### config.mk
export PLATFORM = ihp-sg13g2
export DESIGN_NAME = i2s_tx_10xe_axi4_lite_slave
export DESIGN_NICKNAME = d
export VERILOG_FILES = /design/src/rtl/i2s_tx_10xe_axi4_lite_slave.sv
export SDC_FILE = /design/constraint.sdc
export NUM_CORES = 1
export LEC_CHECK = 0
export BUFFER_PORTS_ARGS = -buffer_cell sg13g2_buf_2
export CAP_MARGIN = 25
export CORE_MARGIN = 20
export CORE_UTILIZATION = 52
export CTS_BUF_LIST = sg13g2_buf_2 sg13g2_buf_4 sg13g2_buf_8
export DETAILED_ROUTE_END_ITERATION = 16
export PLACE_DENSITY_LB_ADDON = 0.2
export SYNTH_ARGS = -nofsm -noshare
export SYNTH_HDL_FRONTEND = slang
export SYNTH_SLANG_ARGS = --single-unit
export TNS_END_PERCENT = 50
### constraint.sdc
create_clock -name s_axi_ctrl_aclk -period 1.23 [get_ports s_axi_ctrl_aclk]
set_input_delay 0.1845 -clock s_axi_ctrl_aclk [delete_from_list [all_inputs] [get_ports s_axi_ctrl_aclk]]
set_output_delay 0.1845 -clock s_axi_ctrl_aclk [all_outputs]
set_load 0.01 [all_outputs]
### src/rtl/i2s_tx_10xe_axi4_lite_slave.sv
// AXI4-Lite control-port slave and register file for the I2S transmitter.
// AW and W are buffered independently; the write commits once both are held.
// Out-of-range accesses return SLVERR; writes to read-only registers are dropped.
// Optional build macro: AXI_LITE_STRB_EN (adds s_axi_ctrl_wstrb byte-lane enables).
module i2s_tx_10xe_axi4_lite_slave #(
    parameter int unsigned          ADDR_W   = 8,
    parameter int unsigned          DATA_W   = 32,
    parameter int unsigned          NUM_REGS = 8,
    parameter logic [NUM_REGS-1:0]  RO_MASK  = '0,
    parameter logic [DATA_W-1:0]    RST_VAL  = '0
) (
    input  logic                         s_axi_ctrl_aclk,
    input  logic                         s_axi_ctrl_aresetn,
    input  logic [ADDR_W-1:0]            s_axi_ctrl_awaddr,
    input  logic                         s_axi_ctrl_awvalid,
    output logic                         s_axi_ctrl_awready,
    input  logic [DATA_W-1:0]            s_axi_ctrl_wdata,
`ifdef AXI_LITE_STRB_EN
    input  logic [DATA_W/8-1:0]          s_axi_ctrl_wstrb,
`endif
    input  logic                         s_axi_ctrl_wvalid,
    output logic                         s_axi_ctrl_wready,
    output logic [1:0]                   s_axi_ctrl_bresp,
    output logic                         s_axi_ctrl_bvalid,
    input  logic                         s_axi_ctrl_bready,
    input  logic [ADDR_W-1:0]            s_axi_ctrl_araddr,
    input  logic                         s_axi_ctrl_arvalid,
    output logic                         s_axi_ctrl_arready,
    output logic [DATA_W-1:0]            s_axi_ctrl_rdata,
    output logic [1:0]                   s_axi_ctrl_rresp,
    output logic                         s_axi_ctrl_rvalid,
    input  logic                         s_axi_ctrl_rready,
    output logic [NUM_REGS*DATA_W-1:0]   reg_q,
    output logic [NUM_REGS-1:0]          reg_wr,
    input  logic [NUM_REGS*DATA_W-1:0]   status_i
);
    localparam int unsigned STRB_W = DATA_W / 8;
    localparam int unsigned LSB    = $clog2(STRB_W);
    localparam int unsigned IDX_W  = ADDR_W - LSB;

    typedef enum logic {W_COLLECT, W_RESP} wstate_t;
    typedef enum logic {R_IDLE, R_DATA} rstate_t;

    wstate_t wstate, wstate_nx;
    rstate_t rstate, rstate_nx;

    logic              aw_full, w_full;
    logic [IDX_W-1:0]  aw_idx, ar_idx;
    logic [DATA_W-1:0] w_data;
`ifdef AXI_LITE_STRB_EN
    logic [STRB_W-1:0] w_strb;
`endif
    logic [DATA_W-1:0] regs [NUM_REGS];

    logic              aw_hs, w_hs, commit, b_hs, ar_hs, r_hs;
    logic              w_in_range, r_in_range;
    logic [NUM_REGS-1:0] w_sel;
    logic [DATA_W-1:0] wr_mask, r_val;
    logic              unused_addr_bits;

    // Low byte-offset bits of both addresses do not select a register.
    assign unused_addr_bits = ^{s_axi_ctrl_awaddr, s_axi_ctrl_araddr};
    assign ar_idx = s_axi_ctrl_araddr[ADDR_W-1:LSB];

    // Decode buffered write target, byte-lane mask and read source.
    always_comb begin
        w_in_range = (32'(aw_idx) < NUM_REGS);
        r_in_range = (32'(ar_idx) < NUM_REGS);
        w_sel      = '0;
        r_val      = '0;
        wr_mask    = '1;
        for (int unsigned i = 0; i < NUM_REGS; i++) begin
            if (32'(aw_idx) == i && !RO_MASK[i])
                w_sel[i] = 1'b1;
            if (32'(ar_idx) == i)
                r_val = RO_MASK[i] ? status_i[i*DATA_W +: DATA_W] : regs[i];
        end
`ifdef AXI_LITE_STRB_EN
        for (int unsigned b = 0; b < STRB_W; b++)
            wr_mask[b*8 +: 8] = {8{w_strb[b]}};
`endif
    end

    // Flatten the register array onto reg_q.
    always_comb begin
        reg_q = '0;
        for (int unsigned i = 0; i < NUM_REGS; i++)
            reg_q[i*DATA_W +: DATA_W] = regs[i];
    end

    // Write FSM next state and handshake decode.
    always_comb begin
        wstate_nx = wstate;
        aw_hs     = s_axi_ctrl_awvalid && s_axi_ctrl_awready;
        w_hs      = s_axi_ctrl_wvalid && s_axi_ctrl_wready;
        commit    = 1'b0;
        b_hs      = 1'b0;
        case (wstate)
            W_COLLECT: if (aw_full && w_full) begin
                commit    = 1'b1;
                wstate_nx = W_RESP;
            end
            W_RESP: if (s_axi_ctrl_bvalid && s_axi_ctrl_bready) begin
                b_hs      = 1'b1;
                wstate_nx = W_COLLECT;
            end
            default: wstate_nx = W_COLLECT;
        endcase
    end

    // Read FSM next state and handshake decode.
    always_comb begin
        rstate_nx = rstate;
        ar_hs     = s_axi_ctrl_arvalid && s_axi_ctrl_arready;
        r_hs      = s_axi_ctrl_rvalid && s_axi_ctrl_rready;
        case (rstate)
            R_IDLE:  if (ar_hs) rstate_nx = R_DATA;
            R_DATA:  if (r_hs)  rstate_nx = R_IDLE;
            default: rstate_nx = R_IDLE;
        endcase
    end

    // FSM state registers.
    always_ff @(posedge s_axi_ctrl_aclk) begin
        if (!s_axi_ctrl_aresetn) begin
            wstate <= W_COLLECT;
            rstate <= R_IDLE;
        end else begin
            wstate <= wstate_nx;
            rstate <= rstate_nx;
        end
    end

    // Write channel buffers, register commit and B response.
    always_ff @(posedge s_axi_ctrl_aclk) begin
        if (!s_axi_ctrl_aresetn) begin
            aw_full            <= 1'b0;
            w_full             <= 1'b0;
            aw_idx             <= '0;
            w_data             <= '0;
`ifdef AXI_LITE_STRB_EN
            w_strb             <= '0;
`endif
            s_axi_ctrl_awready <= 1'b0;
            s_axi_ctrl_wready  <= 1'b0;
            s_axi_ctrl_bvalid  <= 1'b0;
            s_axi_ctrl_bresp   <= '0;
            reg_wr             <= '0;
            for (int unsigned i = 0; i < NUM_REGS; i++)
                regs[i] <= RST_VAL;
        end else begin
            reg_wr <= '0;
            if (aw_hs) begin
                aw_full            <= 1'b1;
                aw_idx             <= s_axi_ctrl_awaddr[ADDR_W-1:LSB];
                s_axi_ctrl_awready <= 1'b0;
            end else if (wstate == W_COLLECT && !aw_full) begin
                s_axi_ctrl_awready <= 1'b1;
            end
            if (w_hs) begin
                w_full            <= 1'b1;
                w_data            <= s_axi_ctrl_wdata;
`ifdef AXI_LITE_STRB_EN
                w_strb            <= s_axi_ctrl_wstrb;
`endif
                s_axi_ctrl_wready <= 1'b0;
            end else if (wstate == W_COLLECT && !w_full) begin
                s_axi_ctrl_wready <= 1'b1;
            end
            if (commit) begin
                s_axi_ctrl_bvalid <= 1'b1;
                s_axi_ctrl_bresp  <= w_in_range ? 2'b00 : 2'b10;
                for (int unsigned i = 0; i < NUM_REGS; i++) begin
                    if (w_sel[i]) begin
                        regs[i]   <= (regs[i] & ~wr_mask) | (w_data & wr_mask);
                        reg_wr[i] <= 1'b1;
                    end
                end
            end
            if (b_hs) begin
                s_axi_ctrl_bvalid  <= 1'b0;
                aw_full            <= 1'b0;
                w_full             <= 1'b0;
                s_axi_ctrl_awready <= 1'b1;
                s_axi_ctrl_wready  <= 1'b1;
            end
        end
    end

    // Read channel: capture data in the AR handshake cycle, hold until rready.
    always_ff @(posedge s_axi_ctrl_aclk) begin
        if (!s_axi_ctrl_aresetn) begin
            s_axi_ctrl_arready <= 1'b0;
            s_axi_ctrl_rvalid  <= 1'b0;
            s_axi_ctrl_rdata   <= '0;
            s_axi_ctrl_rresp   <= '0;
        end else begin
            if (ar_hs) begin
                s_axi_ctrl_rvalid  <= 1'b1;
                s_axi_ctrl_arready <= 1'b0;
                s_axi_ctrl_rdata   <= r_in_range ? r_val : '0;
                s_axi_ctrl_rresp   <= r_in_range ? 2'b00 : 2'b10;
            end else if (rstate == R_IDLE) begin
                s_axi_ctrl_arready <= 1'b1;
            end
            if (r_hs) begin
                s_axi_ctrl_rvalid  <= 1'b0;
                s_axi_ctrl_arready <= 1'b1;
            end
        end
    end
endmodule

==> Word-level counts from Yosys, hierarchy flattened <==
Memory sizes are Yosys's and may differ from the RTL's.
Cells that the tools add are included.
{ "word_totals": {"ff_bits": 91, "mem_bits_rw": 256, "in_bits": 311, "output_inout_bits": 305, "word_cells": 139, "memories": 1} }
{ "classes": {"order_cmp": 2, "n_eq_ne": 15, "muxes": 78, "n_bitwise": 11, "n_reduce_logical": 17} }
{ "memory_table": {"columns": ["memory", "words", "width", "read_ports", "rd_clocked_by_memory_dff", "write_ports", "line", "source"], "rows": [
  ["regs", 8, 32, 8, 0, 8, "53", "logic [DATA_W-1:0] regs [NUM_REGS];"]
]} }
{ "ops": {"columns": ["op", "n"], "rows": [
  ["$mux W32", 17],
  ["$mux W1", 57],
  ["$eq A6 B3 Y1 const B", 8],
  ["$eq A6 B2 Y1 const B", 4],
  ["$eq A6 B1 Y1 const B", 2],
  ["$logic_not A6 Y1", 2],
  ["$lt A6 B4 Y1 const B", 2],
  ["$logic_and A1 B1 Y1", 8],
  ["$or A1 B1 Y1", 8],
  ["$reduce_bool A3 Y1", 2],
  ["$mux W2", 2],
  ["$pmux W1 S2", 2],
  ["$reduce_or A2 Y1", 2],
  ["$ne A3 B1 Y1 const B", 1],
  ["$not A1 Y1", 3],
  ["$logic_not A1 Y1", 2],
  ["$reduce_and A2 Y1", 1]
]} }

==> Longest topological paths before layout <==
{ "logic_depth": {"ltp_word": 10, "depth_mapped": 9} }

==> Worst setup path before layout <==
Ideal clock, no wire load.
{ "synth_path": {"kind": "input-to-reg", "from": "in s_axi_ctrl_araddr[6]", "to": "reg s_axi_ctrl_rdata[17]", "setup_time_ns": 0.121, "arrival_time_ns": 1.021, "required_ns": 1.109, "setup_slack_ns": 0.087, "path_stages": 7, "path_buffers": 2, "path_cell_list": "or2_1 > buf_4 > nor4_2 > buf_8 > a22oi_1 > nand4_1 > nor2b_1"} }
{ "synth_via": {"elab_chain_cells": 10, "word_cells_on_any_way": 18, "classes_between": "1 x order compare; 7 x eq/ne; 9 x mux; 1 x reduce/logical"} }
{ "synth_rtl": {"columns": ["item", "line", "source"], "rows": [
  ["from (decl)", "26", "input logic [ADDR_W-1:0] s_axi_ctrl_araddr,"],
  ["$logic_not A6 Y1", "75", "if (32'(ar_idx) == i)"],
  ["$mux W32 (8 in series)", "75", null],
  ["$mux W32 *", "201", "s_axi_ctrl_rdata <= r_in_range ? r_val : '0;"],
  ["to (signal assigned)", "201", null],
  ["to (decl)", "29", "output logic [DATA_W-1:0] s_axi_ctrl_rdata,"]
]} }
Every way passes the cells marked *; elsewhere a longest branch is shown, timed or not.
A chain may end at the register's enable or synchronous reset.

==> impl_metrics.json <==
{
  "run_status": "complete, but fails checks",
  "violations": "negative setup slack",
  "hold_violations": 0,
  "maxSlewHeadroom": 0.881,
  "crit_end": "regs[0][91]$_SDFFCE_PN0P_",
  "reg2reg_depth": 9,
  "worstPathArrival_ns": 1.39,
  "synth.area.top_cells": "dfrbpq_1 (57%), nand2_1 (12%), o21ai_1 (9.2%)",
  "n_antenna_cell": 0,
  "syn2layout_area_growth_pct": 36.0,
  "drt_pre_antenna_iters": 4,
  "drt_iter0_drc": 1038,
  "ys_types": 30,
  "r2r_end": "regs[0][91]$_SDFFCE_PN0P_",
  "startpoint": "wstate$_SDFF_PN0_",
  "fin_setup_tns_ns": -0.00857,
  "gp_congestion": 0.566,
  "worst_slack_ns": -0.00547,
  "cellLeakagePower_nw": 1280,
  "numPortBuffers": 353,
  "synth-seq-cells": 345,
  "overflow": 0,
  "synth_seq_area_share": 0.572,
  "cts_tree": "built",
  "drive_above_1_share": 0.260,
  "synth_xor_xnor_area_share": 0,
  "power_mw": 22.9,
  "viasPerCell": 5.82,
  "num_rows": 62,
  "skew_ns": 0.00694,
  "fp.dieW_um": 278,
  "synth_top_area_share": 0.572,
  "grt_pass1_vias": 14700,
  "cp.depth": 9,
  "maxCapViolCount": 0,
  "setup_viol": 4,
  "yosysMostFrequentCell": "nand2_1",
  "crit_buf_inv": 4,
  "ir_drop_mv": 14.3,
  "root_buffer": "buf_8",
  "fin_crit_ns": 1.24,
  "cts_buffer_depth": 3,
  "wl_per_cell_um": 32.7,
  "p_per_area_nw_per_um2": 569,
  "synth_mux_area_frac": 0.0339,
  "place_hpwl_um": 68500,
  "final_util": 0.720,
  "fp.dieH_um": 278,
  "netlist_top_cells_count": "nand2_1 (506), dfrbpq_1 (345), o21ai_1 (298), buf_1 (106), a22oi_1 (71)",
  "ys_warn_count": 1,
  "antenna_found_initial": 0,
  "critPathTopFamily": "simple AND/OR/NAND/NOR gates",
  "hp-class": "in2reg",
  "hold-worst-slack_ns": 0.0635,
  "synth_compound_area_frac": 0.141,
  "vias": 15300,
  "max_freq_ghz": 0.809,
  "drv_slew": 0,
  "period_share": 1.00,
  "cts_made_buffers": 53,
  "critPathMaxStageDelay_ns": 0.18,
  "coreArea_um2": 55800,
  "worstPathRequired_ns": 1.38,
  "rsz0062_at_grt": "yes",
  "synth.largest_area_cell": "dfrbpq_1",
  "yosys.area_share.simple": 0.187,
  "r2r_slack_ns": -0.005,
  "tap_cells": 0,
  "final_nets": 2942,
  "grt_pass1_wl_um": 118000,
  "drv_fanout": 0,
  "fillers": 2559,
  "cts.htree.levels": 3,
  "path_max_fanout": 7,
  "yosys_most_used_dff": "dfrbpq_1",
  "reg2reg_from": "wstate$_SDFF_PN0_",
  "ios": 616,
  "crit_path_end_kind": "flip-flop",
  "pre_cts_slack_ns": -0.166,
  "tightest_slew_ns": 0.298,
  "drc": 0,
  "dieArea_um2": 77500,
  "worstSetupStartpointType": "flip-flop",
  "grt_usage": 0.137,
  "synth_cells": 1754,
  "slowest_stage": "dfrbpq_1",
  "syn_area_per_cell_um2": 16.8,
  "clk_latency_ns": 0.30,
  "cts_num_sinks": 345,
  "critPathKind": "reg2reg",
  "totalWireLength_um": 86000,
  "netlist_area_um2": 29500,
  "route.antenna.remaining_nets": 0,
  "start_util": 0.529,
  "path_clk_slew_ns": 0.03,
  "worstPathCellList": "nand3b_1 > buf_1 > nor4_2 > buf_2 > and2_2 > buf_16 > buf_8 > nand2_2 > o21ai_1",
  "grt_max_degree": 9,
  "synth_comb_area_leader": "simple AND/OR/NAND/NOR gates"
}
[flip-flops by register name, summed over array words and instances, names as in the netlist]
signal / count
w_data: 32
s_axi_ctrl_rdata: 32
s_axi_ctrl_arready: 1
s_axi_ctrl_rresp: 1
s_axi_ctrl_awready: 1
s_axi_ctrl_wready: 1
reg_wr: 8
wstate: 1
aw_idx: 6
rstate: 1
s_axi_ctrl_bresp: 1
s_axi_ctrl_rvalid: 1
s_axi_ctrl_bvalid: 1
regs: 256
aw_full: 1
w_full: 1
[worst min path at each step]
stage | start | to | slack [ns] | cells past startpoint
global placement | regs[1][122]$_DFFE_PP_ | regs[1][122]$_DFFE_PP_ | 0.28 | 2
CTS | s_axi_ctrl_wdata[13] | w_data[13]$_SDFFE_PN0P_ | 0.03 | 3
floorplan | aw_idx[5]$_SDFFE_PN0P_ | aw_idx[5]$_SDFFE_PN0P_ | 0.29 | 2
finish | s_axi_ctrl_awaddr[5] | aw_idx[3]$_SDFFE_PN0P_ | 0.06 | 3
global route | s_axi_ctrl_wdata[15] | w_data[15]$_SDFFE_PN0P_ | 0.03 | 3
detailed placement | regs[1][126]$_DFFE_PP_ | regs[1][126]$_DFFE_PP_ | 0.29 | 2
[tightest hold or removal path: cells and delay by family]
family	cells	cell delay, ns
buffers and inverters	1	0.06
AND/OR/NAND/NOR	1	0.03
AO/OA/AOI/OAI	1	0.05
[area by class of cell]
cell class                 instances  area [um2]  share of cell area
timing repair buffer             659        8190               0.204
inverter                          40         218             0.00542
clock inverter                     2        23.6            0.000587
tie                              347        2520              0.0627
sequential                       345       16900               0.421
multi-input combinational       1185       11000               0.273
clock buffer                      57        1340              0.0335
[layout by cell type (no fill, tap or decap), types with 2 or more instances in the layout]
cell	instances
nand2_1	433
buf_2	406
tiehi	345
dfrbpq_1	344
o21ai_1	298
buf_8	137
buf_1	121
nand2_2	74
a22oi_1	71
a21oi_1	55
mux2_1	51
nand3_1	50
inv_1	41
nor2b_1	33
nand4_1	32
buf_16	32
nor2_1	21
buf_4	20
a221oi_1	13
and2_1	12
and3_1	10
nor3_1	7
and2_2	6
nor4_2	5
nor4_1	3
nand2b_1	2
nor3_2	2
or2_1	2
mux4_1	2
tielo	2
[logic make-up after synthesis]
kind of cell	count (synthesis)
AND/OR/NAND/NOR	694
AO/OA/AOI/OAI	438
flip-flops	345
buffers and inverters	222
multiplexers	53
other	2
[metrics by stage]
| stage | instance area [um2] | cells |
|---|---|---|
| 3_3_place_gp | 37200 | 2544 |
| 3_5_place_dp | 37200 | 2545 |
| 4_1_cts | 38700 | 2605 |
| 6_report | 40200 | 2635 |
| 2_1_floorplan | 32000 | 2099 |
| 5_1_grt | 40200 | 2635 |
[per-layer routing]
metal	wire length (um)	vias to the layer above	global-route usage
Metal1	-	7618	-
Metal2	41200	7008	0.324
Metal3	38400	705	0.222
Metal4	6350	11	0.0121
Metal5	79	-	0
[where the power goes]
group	internal [mW]	switching (mW)	total (mW)
logic	0.397	0.678	1.08
clock network	3.43	2.86	6.29
registers	15.4	0.134	15.5
[repair_timing]
action,in CTS,in global routing
hold buffers,0,0
pin swaps,4,10
gates resized for setup,11,164
endpoints found under the setup margin,58,212
setup buffers,1,30
No activity file was read; power rests on OpenSTA's default activity.
